The PDK used here is IHP SG13G2 with a modified .lib file: the timing, capacitance and power values were changed, while the .lef, .gds and wire RC files are unchanged. All results below are for the modified .lib, and differ from what the original PDK gives.

### src/rtl/logic_gate_pkg.sv
// Shared definitions for the multi-operand gate pipeline: op encoding and widths.
package logic_gate_pkg;

  localparam int OP_W = 3;

  typedef enum logic [OP_W-1:0] {
    OP_AND  = 3'd0,
    OP_OR   = 3'd1,
    OP_XOR  = 3'd2,
    OP_NAND = 3'd3,
    OP_NOR  = 3'd4,
    OP_XNOR = 3'd5,
    OP_NOT  = 3'd6,
    OP_BUF  = 3'd7
  } gate_op_t;

endpackage

### src/rtl/logic_gate_pipe_fold.sv
// Combinational N-operand bitwise gate: folds every operand per bit, then applies the selected op.
module gate_fold
  import logic_gate_pkg::*;
#(
  parameter int WIDTH  = 8,
  parameter int NUM_IN = 2
) (
  input  logic [OP_W-1:0]         op_i,
  input  logic [NUM_IN*WIDTH-1:0] operands_i,
  output logic [WIDTH-1:0]        result_o
);

  logic [WIDTH-1:0] and_s;
  logic [WIDTH-1:0] or_s;
  logic [WIDTH-1:0] xor_s;
  logic [WIDTH-1:0] op0_s;

  // Full-width fold so NAND/NOR/XNOR invert the N-input reduction, not a 2-input chain.
  always_comb begin
    and_s = '1;
    or_s  = '0;
    xor_s = '0;
    for (int k = 0; k < NUM_IN; k++) begin
      and_s = and_s & operands_i[k*WIDTH +: WIDTH];
      or_s  = or_s  | operands_i[k*WIDTH +: WIDTH];
      xor_s = xor_s ^ operands_i[k*WIDTH +: WIDTH];
    end
  end

  assign op0_s = operands_i[WIDTH-1:0];

  // Final op select; every encoding is legal.
  always_comb begin
    result_o = '0;
    case (gate_op_t'(op_i))
      OP_AND:  result_o = and_s;
      OP_OR:   result_o = or_s;
      OP_XOR:  result_o = xor_s;
      OP_NAND: result_o = ~and_s;
      OP_NOR:  result_o = ~or_s;
      OP_XNOR: result_o = ~xor_s;
      OP_NOT:  result_o = ~op0_s;
      OP_BUF:  result_o = op0_s;
      default: result_o = '0;
    endcase
  end

endmodule

### src/rtl/logic_gate_pipe.sv
// Registered multi-operand gate unit with valid/ready handshake, any-bit flag and transfer counter.
module logic_gate_pipe
  import logic_gate_pkg::*;
#(
  parameter int WIDTH  = 8,
  parameter int NUM_IN = 2,
  parameter int CNT_W  = 16
) (
  input  logic                    clk,
  input  logic                    rst,
  input  logic                    in_valid,
  output logic                    in_ready,
  input  logic [OP_W-1:0]         op,
  input  logic [NUM_IN*WIDTH-1:0] in_data,
  output logic                    out_valid,
  input  logic                    out_ready,
  output logic [WIDTH-1:0]        out_data,
  output logic                    out_any,
  output logic [OP_W-1:0]         out_op,
  output logic [CNT_W-1:0]        xfer_cnt
);

  logic [WIDTH-1:0] fold_s;
  logic             accept_s;

  logic             valid_q, valid_d;
  logic [WIDTH-1:0] data_q, data_d;
  logic             any_q, any_d;
  logic [OP_W-1:0]  op_q, op_d;
  logic [CNT_W-1:0] cnt_q, cnt_d;

  gate_fold #(
    .WIDTH  (WIDTH),
    .NUM_IN (NUM_IN)
  ) u_fold (
    .op_i       (op),
    .operands_i (in_data),
    .result_o   (fold_s)
  );

  // out_ready passes straight through so a full register refills on the edge it drains.
  assign in_ready = ~rst & (~valid_q | out_ready);
  assign accept_s = in_valid & in_ready;

  // Next-state: accept overrides drain; a drain alone only clears valid.
  always_comb begin
    valid_d = valid_q;
    data_d  = data_q;
    any_d   = any_q;
    op_d    = op_q;
    cnt_d   = cnt_q;
    if (accept_s) begin
      valid_d = 1'b1;
      data_d  = fold_s;
      any_d   = |fold_s;
      op_d    = op;
      cnt_d   = cnt_q + {{(CNT_W-1){1'b0}}, 1'b1};
    end else if (out_ready) begin
      valid_d = 1'b0;
    end else begin
      valid_d = valid_q;
    end
  end

  // Output register and counter.
  always_ff @(posedge clk or posedge rst) begin
    if (rst) begin
      valid_q <= 1'b0;
      data_q  <= '0;
      any_q   <= 1'b0;
      op_q    <= '0;
      cnt_q   <= '0;
    end else begin
      valid_q <= valid_d;
      data_q  <= data_d;
      any_q   <= any_d;
      op_q    <= op_d;
      cnt_q   <= cnt_d;
    end
  end

  assign out_valid = valid_q;
  assign out_data  = data_q;
  assign out_any   = any_q;
  assign out_op    = op_q;
  assign xfer_cnt  = cnt_q;

endmodule

### config.mk
export PLATFORM = ihp-sg13g2
export DESIGN_NAME = logic_gate_pipe
export DESIGN_NICKNAME = d
export VERILOG_FILES = /design/src/rtl/logic_gate_pkg.sv /design/src/rtl/logic_gate_pipe_fold.sv /design/src/rtl/logic_gate_pipe.sv
export SDC_FILE = /design/constraint.sdc
export NUM_CORES = 1
export LEC_CHECK = 0
export ABC_AREA = 1
export BUFFER_PORTS_ARGS = -buffer_cell sg13g2_buf_2
export CORE_MARGIN = 25
export CORE_UTILIZATION = 50
export CTS_BUF_LIST = sg13g2_buf_4 sg13g2_buf_8
export DETAILED_ROUTE_END_ITERATION = 8
export LIB_FILES = /design/modified/sg13g2_stdcell_typ_1p20V_25C.lib
export PLACE_DENSITY = 0.87
export REMOVE_ABC_BUFFERS = 1
export SYNTH_ARGS = -nofsm -noshare
export SYNTH_HDL_FRONTEND = slang
export SYNTH_SLANG_ARGS = --single-unit
### constraint.sdc
create_clock -name clk -period 2.5 [get_ports clk]
set_input_delay 0.125 -clock clk [delete_from_list [all_inputs] [get_ports clk]]
set_output_delay 0.125 -clock clk [all_outputs]
set_load 0.01 [all_outputs]
### ihp-sg13g2_excerpts/config.mk
# Some lines of ihp-sg13g2/config.mk
# A value set with ?= is a default, which the design's own settings replace.
export DONT_USE_CELLS += \
sg13g2_lgcp_1 \
sg13g2_sighold \
sg13g2_slgcp_1 \
sg13g2_dfrbp_2
export IO_PLACER_V ?= Metal2
export IO_PLACER_H ?= Metal3
export CORE_MARGIN ?= 17.5
export PLACE_DENSITY ?= 0.65
export MIN_ROUTING_LAYER    ?= Metal2
export MAX_ROUTING_LAYER    ?= Metal5
### ihp-sg13g2_excerpts/tech.lef
# Some lines of ihp-sg13g2/lef/sg13g2_tech.lef
LAYER Metal2
  TYPE ROUTING ;
  DIRECTION VERTICAL ;
  PITCH 0.48 ;
  WIDTH 0.20 ;
END Metal2
LAYER Metal3
  TYPE ROUTING ;
  DIRECTION HORIZONTAL ;
  PITCH 0.42 ;
  WIDTH 0.20 ;
END Metal3
LAYER Metal4
  TYPE ROUTING ;
  DIRECTION VERTICAL ;
  PITCH 0.48 ;
  WIDTH 0.20 ;
END Metal4
LAYER Metal5
  TYPE ROUTING ;
  DIRECTION HORIZONTAL ;
  PITCH 0.42 ;
  WIDTH 0.20 ;
END Metal5
# Some lines of ihp-sg13g2/lef/sg13g2_stdcell.lef
SITE CoreSite
  CLASS CORE ;
  SIZE 0.48 BY 3.78 ;
END CoreSite
### ihp-sg13g2_excerpts/setRC.tcl
# Some lines of ihp-sg13g2/setRC.tcl
# kohm/um and pF/um, for estimates until the routed wires are extracted.
set_layer_rc -layer Metal2 -resistance 2.53519E-03 -capacitance 1.69121E-04
set_layer_rc -layer Metal3 -resistance 1.54329E-03 -capacitance 1.82832E-04
set_layer_rc -layer Metal4 -resistance 6.31424E-04 -capacitance 1.66454E-04
set_layer_rc -layer Metal5 -resistance 6.84051E-04 -capacitance 8.57431E-05
set_wire_rc -signal -resistance 2.07259E-03 -capacitance 1.73072E-04
set_wire_rc -clock -resistance 2.48603E-03 -capacitance 1.44812E-04
### ihp-sg13g2_excerpts/modified/cells.lib
/* modified .lib: these are not the original PDK's values */
/* An excerpt, not the whole library; the values are the modified ones that the flow read. It holds,
   for a selection of cell families, the type with the most instances after synthesis. It also
   covers part of the worst setup path after synthesis. Delay tables are given for some arcs of that
   path, cut to the rows and columns near its slews and loads. Of an arc's conditions, only those
   that set its delay on the path are kept. The other tables are samples, cut to their first index
   points. Everything else is left out. */
/* /design/modified/sg13g2_stdcell_typ_1p20V_25C.lib (modified) */
library (sg13g2_stdcell_typ_1p20V_25C) {
  delay_model : table_lookup;
  capacitive_load_unit (1,pf);
  leakage_power_unit : "1pW";
  time_unit : "1ns";
  voltage_unit : "1V";
  nom_voltage : 1.2;
  power_lut_template (POWER_7x7ds1) {
    variable_1 : input_transition_time;
    variable_2 : total_output_net_capacitance;
  }
  lu_table_template (TIMING_DELAY_7x7ds1) {
    variable_1 : input_net_transition;
    variable_2 : total_output_net_capacitance;
  }
  power_lut_template (passive_POWER_7x1ds1) {
    variable_1 : input_transition_time;
  }
  cell (sg13g2_a21oi_1) {
    area : 9.072;
    cell_leakage_power : 121.346;
    pin (Y) {
      direction : "output";
      function : "!((A1*A2)+B1)";
      max_capacitance : 0.3;
      timing () {
        related_pin : "A1";
        timing_sense : negative_unate;
        timing_type : combinational;
        cell_rise (TIMING_DELAY_7x7ds1) {
          index_1 ("0.0186, 0.0966");
          index_2 ("0.001, 0.0234, 0.039");
          values ( \
            "0.0539467, 0.205508, 0.309046", \
            "0.083545, 0.242836, 0.346862" \
          );
        }
      }
      internal_power () {
        related_pin : "B1";
        rise_power (POWER_7x7ds1) {
          index_1 ("0.0186, 0.0966, 0.174");
          index_2 ("0.001, 0.0234");
          values ( \
            "0.00213864, 0.00256534", \
            "0.00208195, 0.00232801", \
            "0.00222881, 0.00225501" \
          );
        }
      }
    }
    pin (A1) {
      direction : "input";
      capacitance : 0.00235086;
    }
    pin (A2) {
      direction : "input";
      capacitance : 0.0023786;
    }
    pin (B1) {
      direction : "input";
      capacitance : 0.00224507;
    }
  }
  cell (sg13g2_and3_1) {
    area : 12.7008;
    cell_leakage_power : 129.063;
    pin (X) {
      direction : "output";
      function : "(A*B*C)";
      max_capacitance : 0.3;
      timing () {
        related_pin : "A";
        timing_sense : positive_unate;
        timing_type : combinational;
        cell_rise (TIMING_DELAY_7x7ds1) {
          index_1 ("0.0186, 0.0966, 0.174");
          index_2 ("0.001, 0.0234");
          values ( \
            "0.108779, 0.200265", \
            "0.147257, 0.23936", \
            "0.175267, 0.269227" \
          );
        }
      }
    }
    pin (A) {
      direction : "input";
      capacitance : 0.00245965;
    }
    pin (B) {
      direction : "input";
      capacitance : 0.00243898;
    }
    pin (C) {
      direction : "input";
      capacitance : 0.00244681;
    }
  }
  cell (sg13g2_buf_8) {
    area : 23.5872;
    cell_leakage_power : 457.175;
    pin (X) {
      direction : "output";
      function : "A";
      max_capacitance : 2.4;
      timing () {
        related_pin : "A";
        timing_sense : positive_unate;
        timing_type : combinational;
        cell_rise (TIMING_DELAY_7x7ds1) {
          index_1 ("0.0186, 0.0966, 0.174");
          index_2 ("0.001, 0.1872");
          values ( \
            "0.0899513, 0.207225", \
            "0.150822, 0.269989", \
            "0.190424, 0.312752" \
          );
        }
      }
    }
    pin (A) {
      direction : "input";
      capacitance : 0.00650999;
    }
  }
  cell (sg13g2_dfrbpq_1) {
    area : 48.9888;
    cell_leakage_power : 382.887;
    pin (Q) {
      direction : "output";
      function : "IQ";
      max_capacitance : 0.3;
      timing () {
        related_pin : "CLK";
        timing_sense : non_unate;
        timing_type : rising_edge;
        cell_rise (TIMING_DELAY_7x7ds1) {
          index_1 ("0.0186, 0.0966");
          index_2 ("0.001, 0.0234");
          values ( \
            "0.187574, 0.265867", \
            "0.23266, 0.311642" \
          );
        }
      }
    }
    pin (CLK) {
      direction : "input";
      capacitance : 0.00307434;
      internal_power () {
        rise_power (passive_POWER_7x1ds1) {
          index_1 ("0.0186, 0.0966, 0.174");
          values ( \
            "0.00695948, 0.00671611, 0.00673275" \
          );
        }
      }
    }
    pin (D) {
      direction : "input";
      capacitance : 0.00157578;
    }
    pin (RESET_B) {
      direction : "input";
      capacitance : 0.00564619;
    }
    ff (IQ,IQN) {
      clear : "RESET_B'";
      clocked_on : "CLK";
      next_state : "D";
    }
  }
  cell (sg13g2_inv_1) {
    area : 5.4432;
    cell_leakage_power : 42.8422;
    pin (Y) {
      direction : "output";
      function : "!(A)";
      max_capacitance : 0.3;
      timing () {
        related_pin : "A";
        timing_sense : negative_unate;
        timing_type : combinational;
        cell_rise (TIMING_DELAY_7x7ds1) {
          index_1 ("0.0186, 0.0966");
          index_2 ("0.001, 0.0234");
          values ( \
            "0.0255002, 0.105272", \
            "0.0493934, 0.15795" \
          );
        }
      }
    }
    pin (A) {
      direction : "input";
      capacitance : 0.00249468;
    }
  }
  cell (sg13g2_nand2_1) {
    area : 7.2576;
    cell_leakage_power : 64.184;
    pin (Y) {
      direction : "output";
      function : "!(A*B)";
      max_capacitance : 0.3;
      internal_power () {
        related_pin : "B";
        rise_power (POWER_7x7ds1) {
          index_1 ("0.0186, 0.0966, 0.174");
          index_2 ("0.001, 0.0234");
          values ( \
            "0.0012468, 0.0013411", \
            "0.00114929, 0.00125409", \
            "0.00122365, 0.00121467" \
          );
        }
      }
    }
    pin (A) {
      direction : "input";
      capacitance : 0.00337654;
    }
    pin (B) {
      direction : "input";
      capacitance : 0.0034844;
    }
  }
  cell (sg13g2_nand4_1) {
    area : 10.8864;
    pin (Y) {
      direction : "output";
      function : "!(A*B*C*D)";
      max_capacitance : 0.3;
      timing () {
        related_pin : "A";
        timing_sense : negative_unate;
        timing_type : combinational;
        cell_fall (TIMING_DELAY_7x7ds1) {
          index_1 ("0.0966, 0.174, 0.3294");
          index_2 ("0.001, 0.0234");
          values ( \
            "0.113266, 0.366521", \
            "0.138316, 0.411733", \
            "0.174168, 0.493441" \
          );
        }
      }
    }
    pin (A) {
      direction : "input";
      capacitance : 0.00335911;
    }
    pin (B) {
      direction : "input";
      capacitance : 0.0035221;
    }
    pin (C) {
      direction : "input";
      capacitance : 0.00354401;
    }
    pin (D) {
      direction : "input";
      capacitance : 0.00350923;
    }
  }
  cell (sg13g2_nor2_1) {
    area : 7.2576;
    cell_leakage_power : 85.4112;
    pin (Y) {
      direction : "output";
      function : "!(A+B)";
      max_capacitance : 0.3;
    }
    pin (A) {
      direction : "input";
      capacitance : 0.00243254;
    }
    pin (B) {
      direction : "input";
      capacitance : 0.00233525;
    }
  }
  cell (sg13g2_nor2_2) {
    area : 10.8864;
    pin (Y) {
      direction : "output";
      function : "!(A+B)";
      max_capacitance : 0.3;
      timing () {
        related_pin : "B";
        timing_sense : negative_unate;
        timing_type : combinational;
        cell_rise (TIMING_DELAY_7x7ds1) {
          index_1 ("0.0186, 0.0966, 0.174");
          index_2 ("0.001, 0.0234");
          values ( \
            "0.0493868, 0.157914", \
            "0.08202, 0.211855", \
            "0.0988121, 0.256965" \
          );
        }
      }
    }
    pin (A) {
      direction : "input";
      capacitance : 0.00464266;
    }
    pin (B) {
      direction : "input";
      capacitance : 0.00448346;
    }
  }
  cell (sg13g2_xnor2_1) {
    area : 14.5152;
    cell_leakage_power : 218.139;
    pin (Y) {
      direction : "output";
      function : "!(A^B)";
      max_capacitance : 0.3;
    }
    pin (A) {
      direction : "input";
      capacitance : 0.00573423;
    }
    pin (B) {
      direction : "input";
      capacitance : 0.00519008;
    }
  }
  cell (sg13g2_xor2_1) {
    area : 14.5152;
    pin (X) {
      direction : "output";
      function : "(A^B)";
      max_capacitance : 0.3;
      timing () {
        related_pin : "B";
        timing_sense : positive_unate;
        timing_type : combinational;
        when : "!A";
        cell_rise (TIMING_DELAY_7x7ds1) {
          index_1 ("0.174, 0.3294");
          index_2 ("0.001, 0.0234");
          values ( \
            "0.210322, 0.426037", \
            "0.262192, 0.478436" \
          );
        }
      }
    }
    pin (A) {
      direction : "input";
      capacitance : 0.00586018;
    }
    pin (B) {
      direction : "input";
      capacitance : 0.00523832;
    }
  }
}
Results with the modified .lib:
# Use of the excerpt's cells after synthesis
synth_cell_usage:
  columns: ["lib_cell", "count", "area_um2"]
  rows:
  - ["nand2_1", 59, 428.2]
  - ["nor2_1", 37, 268.5]
  - ["a21oi_1", 33, 299.4]
  - ["inv_1", 31, 168.7]
  - ["dfrbpq_1", 29, 1420.7]
  - ["xnor2_1", 4, 58.1]
  - ["xor2_1", 3, 43.5]
  - ["buf_8", 2, 47.2]
  - ["nand4_1", 2, 21.8]
  - ["nor2_2", 2, 21.8]
  - ["and3_1", 1, 12.7]
  - ["types not in the excerpt (15)", 45, 457.1]
  - ["all cells", 248, 3247.7]

# Worst setup path after synthesis, arc by arc
# No wires, ideal clock.
synth_launch:
  path_type: "register -> register"
  launch_clk_at_ns: 0.0000
synth_arcs:
  columns: ["lib_cell", "arc", "edges", "input_transition_ns", "output_load_pF", "cell_delay_ns"]
  rows:
  - ["dfrbpq_1", "CLK -> Q", "rise -> rise", 0.0000, 0.0204, 0.2444]
  - ["nor2b_2", "B_N -> Y", "rise -> rise", 0.1098, 0.0072, 0.2216]
  - ["nand2_1", "B -> Y", "rise -> fall", 0.0898, 0.0044, 0.0996]
  - ["nor2_2", "B -> Y", "fall -> rise", 0.0673, 0.0198, 0.1721]
  - ["nand4_1", "A -> Y", "rise -> fall", 0.1651, 0.0069, 0.2064]
  - ["nor2b_2", "A -> Y", "fall -> rise", 0.1788, 0.0181, 0.2032]
  - ["xor2_1", "B -> X", "rise -> rise", 0.1815, 0.0016, 0.2183]
synth_path_end:
  t_arrival_ns: 1.3655
  required_time_ns: 2.3370
  slack_ns: 0.9714

Results with the modified .lib:
==> metrics.cfg <==
[sta]
slew_violations=0
holdWs_ns=0.06071
hold_viol_final=0
drv_fanout=0
setup_viol=0
finalClockSkew_ns=0.005857
fmax_mhz=561.9
rsz0062_at_grt=no
fin_setup_tns_ns=0
period_share_pct=71.19
period_needed_ns=1.780
tightest_slew_ns=0.4839
max_slew_margin_pct=80.70

[setup_path]
crit_slowest_cell=nand4_1
worstPathMaxFanout=7
startpoint_type=flip-flop
crit_family=simple AND/OR/NAND/NOR gates
timing.setup.critical_path_class=reg -> reg
r2r_slack_ns=0.72
slowest_delay_ns=0.28
crit_top_cell=nor2b_2
worstPathCellList=nor2b_2, nand2_1, nor2_2, nand4_1, nor2b_2, xor2_1
cp_num_buf_inv=0
worstPathRequired_ns=2.68
arrival_ns=1.96
endpoint_kind=flip-flop

[floorplan]
fp-row-count=20
design.core.area_mm2=0.006024
n_tap_cell=0
die-area_mm2=0.01706
start_util_pct=53.92
ios=53
die_y_um=130.6
die_x_um=130.6

[placed_design]
gp_congestion=0.4949
dpl.hpwl_um=5450
placed_cell_area_mm2=0.003692
numPortBuffers=52

[pwr]
powerDensity_mw_per_mm2=253.1
total_leakage_power_uw=0.1614
peakVddDrop_mv=2.164

[drt]
antenna_left=0
vias=1706
dr.pass1.iters=4
wl_per_cell_um=21.50
drc=0
drt_wl_total_um=6751
first_iter_violations=124
via_per_inst=5.433

[clock_tree]
cts_resized=0
cts_tree=done
htree_num_levels=3
cts.clk_slew.worst_paths_ns=0.06
cts_hold_buf=0
root_buffer=buf_4
clkSinkCount=29
clock_latency_ns=0.35
cts_buffers=9
clk_path_buf_depth=2
cts_setup_buffers=0

[grt]
track_usage_pct=5.418
antenna_found_initial=0
gr-total-overflow=0
grt_pass1_wl_um=10720
grt_pass1_vias=1764
grt_max_degree=9

[yosys]
yosysSeqAreaShare_pct=43.74
synthCells=248
synth_ff_type=dfrbpq_1
synthesis.area_mm2=0.003248
synthTopCellsByArea=dfrbpq_1 (44%), nand2_1 (13%), a21oi_1 (9.2%), nor2_1 (8.3%), inv_1 (5.2%)
ys_ff_latch=29
synth_area_per_cell_um2=13.10
synth_warnings=1
synthTopCellsByCount=nand2_1 (59), nor2_1 (37), a21oi_1 (33)
synth.most_common_cell=nand2_1
netlist.area_leader.share_pct=43.74
yosys.area.top_type=dfrbpq_1
synth_cell_types=26

[layout]
drive_above_1_share_pct=23.57
fill_cells=333
regArea_mm2=0.001421
final_util_pct=64.19
fin_nets=336
antenna-diode-count=0
multiInputGateArea_mm2=0.001566
syn_to_final_growth_pct=19.05
fin_area_mm2=0.003866

[hold_path]
min_path_type=in -> reg

[job]
drv_cap=0

[status]
status=finished, final reports clean

==> worst min-delay path: cells and delay by family <==
family	cells	cell delay [ns]
AOI/OAI and AO/OA	1	0.08
buffers and inverters	3	0.17
==> kinds of logic after synthesis <==
logic type	synth area share (%)
AND/OR/NAND/NOR	33.97
AO/OA/AOI/OAI	11.11
buffers and inverters	8.045
flip-flops	43.74
XOR/XNOR	3.129
==> state kept, by name, summed over array words and instances (netlist names) <==
register and flops:
out_op 3, out_data 8, out_valid 1, xfer_cnt 16, out_any 1
==> layer usage <==
metal / up-vias / track usage, % / wire length (um)
Metal1: 933 / - / -
Metal2: 755 / 13.80 / 3747
Metal4: 0 / 0 / 92
Metal3: 18 / 8.468 / 2910
Metal5: - / 0 / 0
==> metrics by stage <==
stage / power, uW / std cells / worst slack (ns)
final: 978.5 / 314 / 0.7202
after global routing: 1038 / 314 / 0.5190
after CTS: 989.6 / 314 / 0.7043
after detailed placement: 698.8 / 302 / 0.6664
after global placement: 692.2 / 302 / 0.7197
after floorplan: 585.2 / 242 / 0.9036
==> worst paths after layout <==
| kind | startpoint | end | cells past startpoint |
|---|---|---|---|
| max | xfer_cnt[1] | xfer_cnt[13] | 6 |
| min | out_ready | out_valid | 4 |
| max reg2reg | xfer_cnt[1] | xfer_cnt[13] | 6 |
| min reg2reg | xfer_cnt[14] | xfer_cnt[14] | 2 |
| max in group asynchronous | rst | out_op[1] | 4 |
| min in group asynchronous | rst | xfer_cnt[0] | 2 |
==> report_power, final <==
group | switching, uW | internal [uW] | total (uW)
clock network | 109 | 178 | 287
logic | 119 | 89.6 | 209
registers | 35.2 | 447 | 482
total | 263 | 715 | 978
==> layout by cell type, fill, tap and decap left out <==
cell / n
nand4_1: 2
nand2_2: 2
xnor2_1: 4
nand3_1: 10
buf_2: 52
a21oi_1: 33
and2_1: 1
nor2_2: 2
a21oi_2: 2
nor3_1: 4
nor2b_2: 2
buf_4: 12
xor2_1: 3
nand3b_1: 4
nor2b_1: 2
nor3_2: 1
inv_2: 1
nor2_1: 37
and3_1: 1
nand2_1: 59
dfrbpq_1: 29
a22oi_1: 3
inv_1: 31
nand2b_1: 9
buf_1: 8
==> final cells by class <==
cell class              count  area share [%]
clock buffers              12           4.505
inverters                  32           4.552
multi-input cells         181           40.50
flip-flops and latches     29           36.74
repair buffers             60           13.70
No activity file was read; power rests on OpenSTA's default activity.
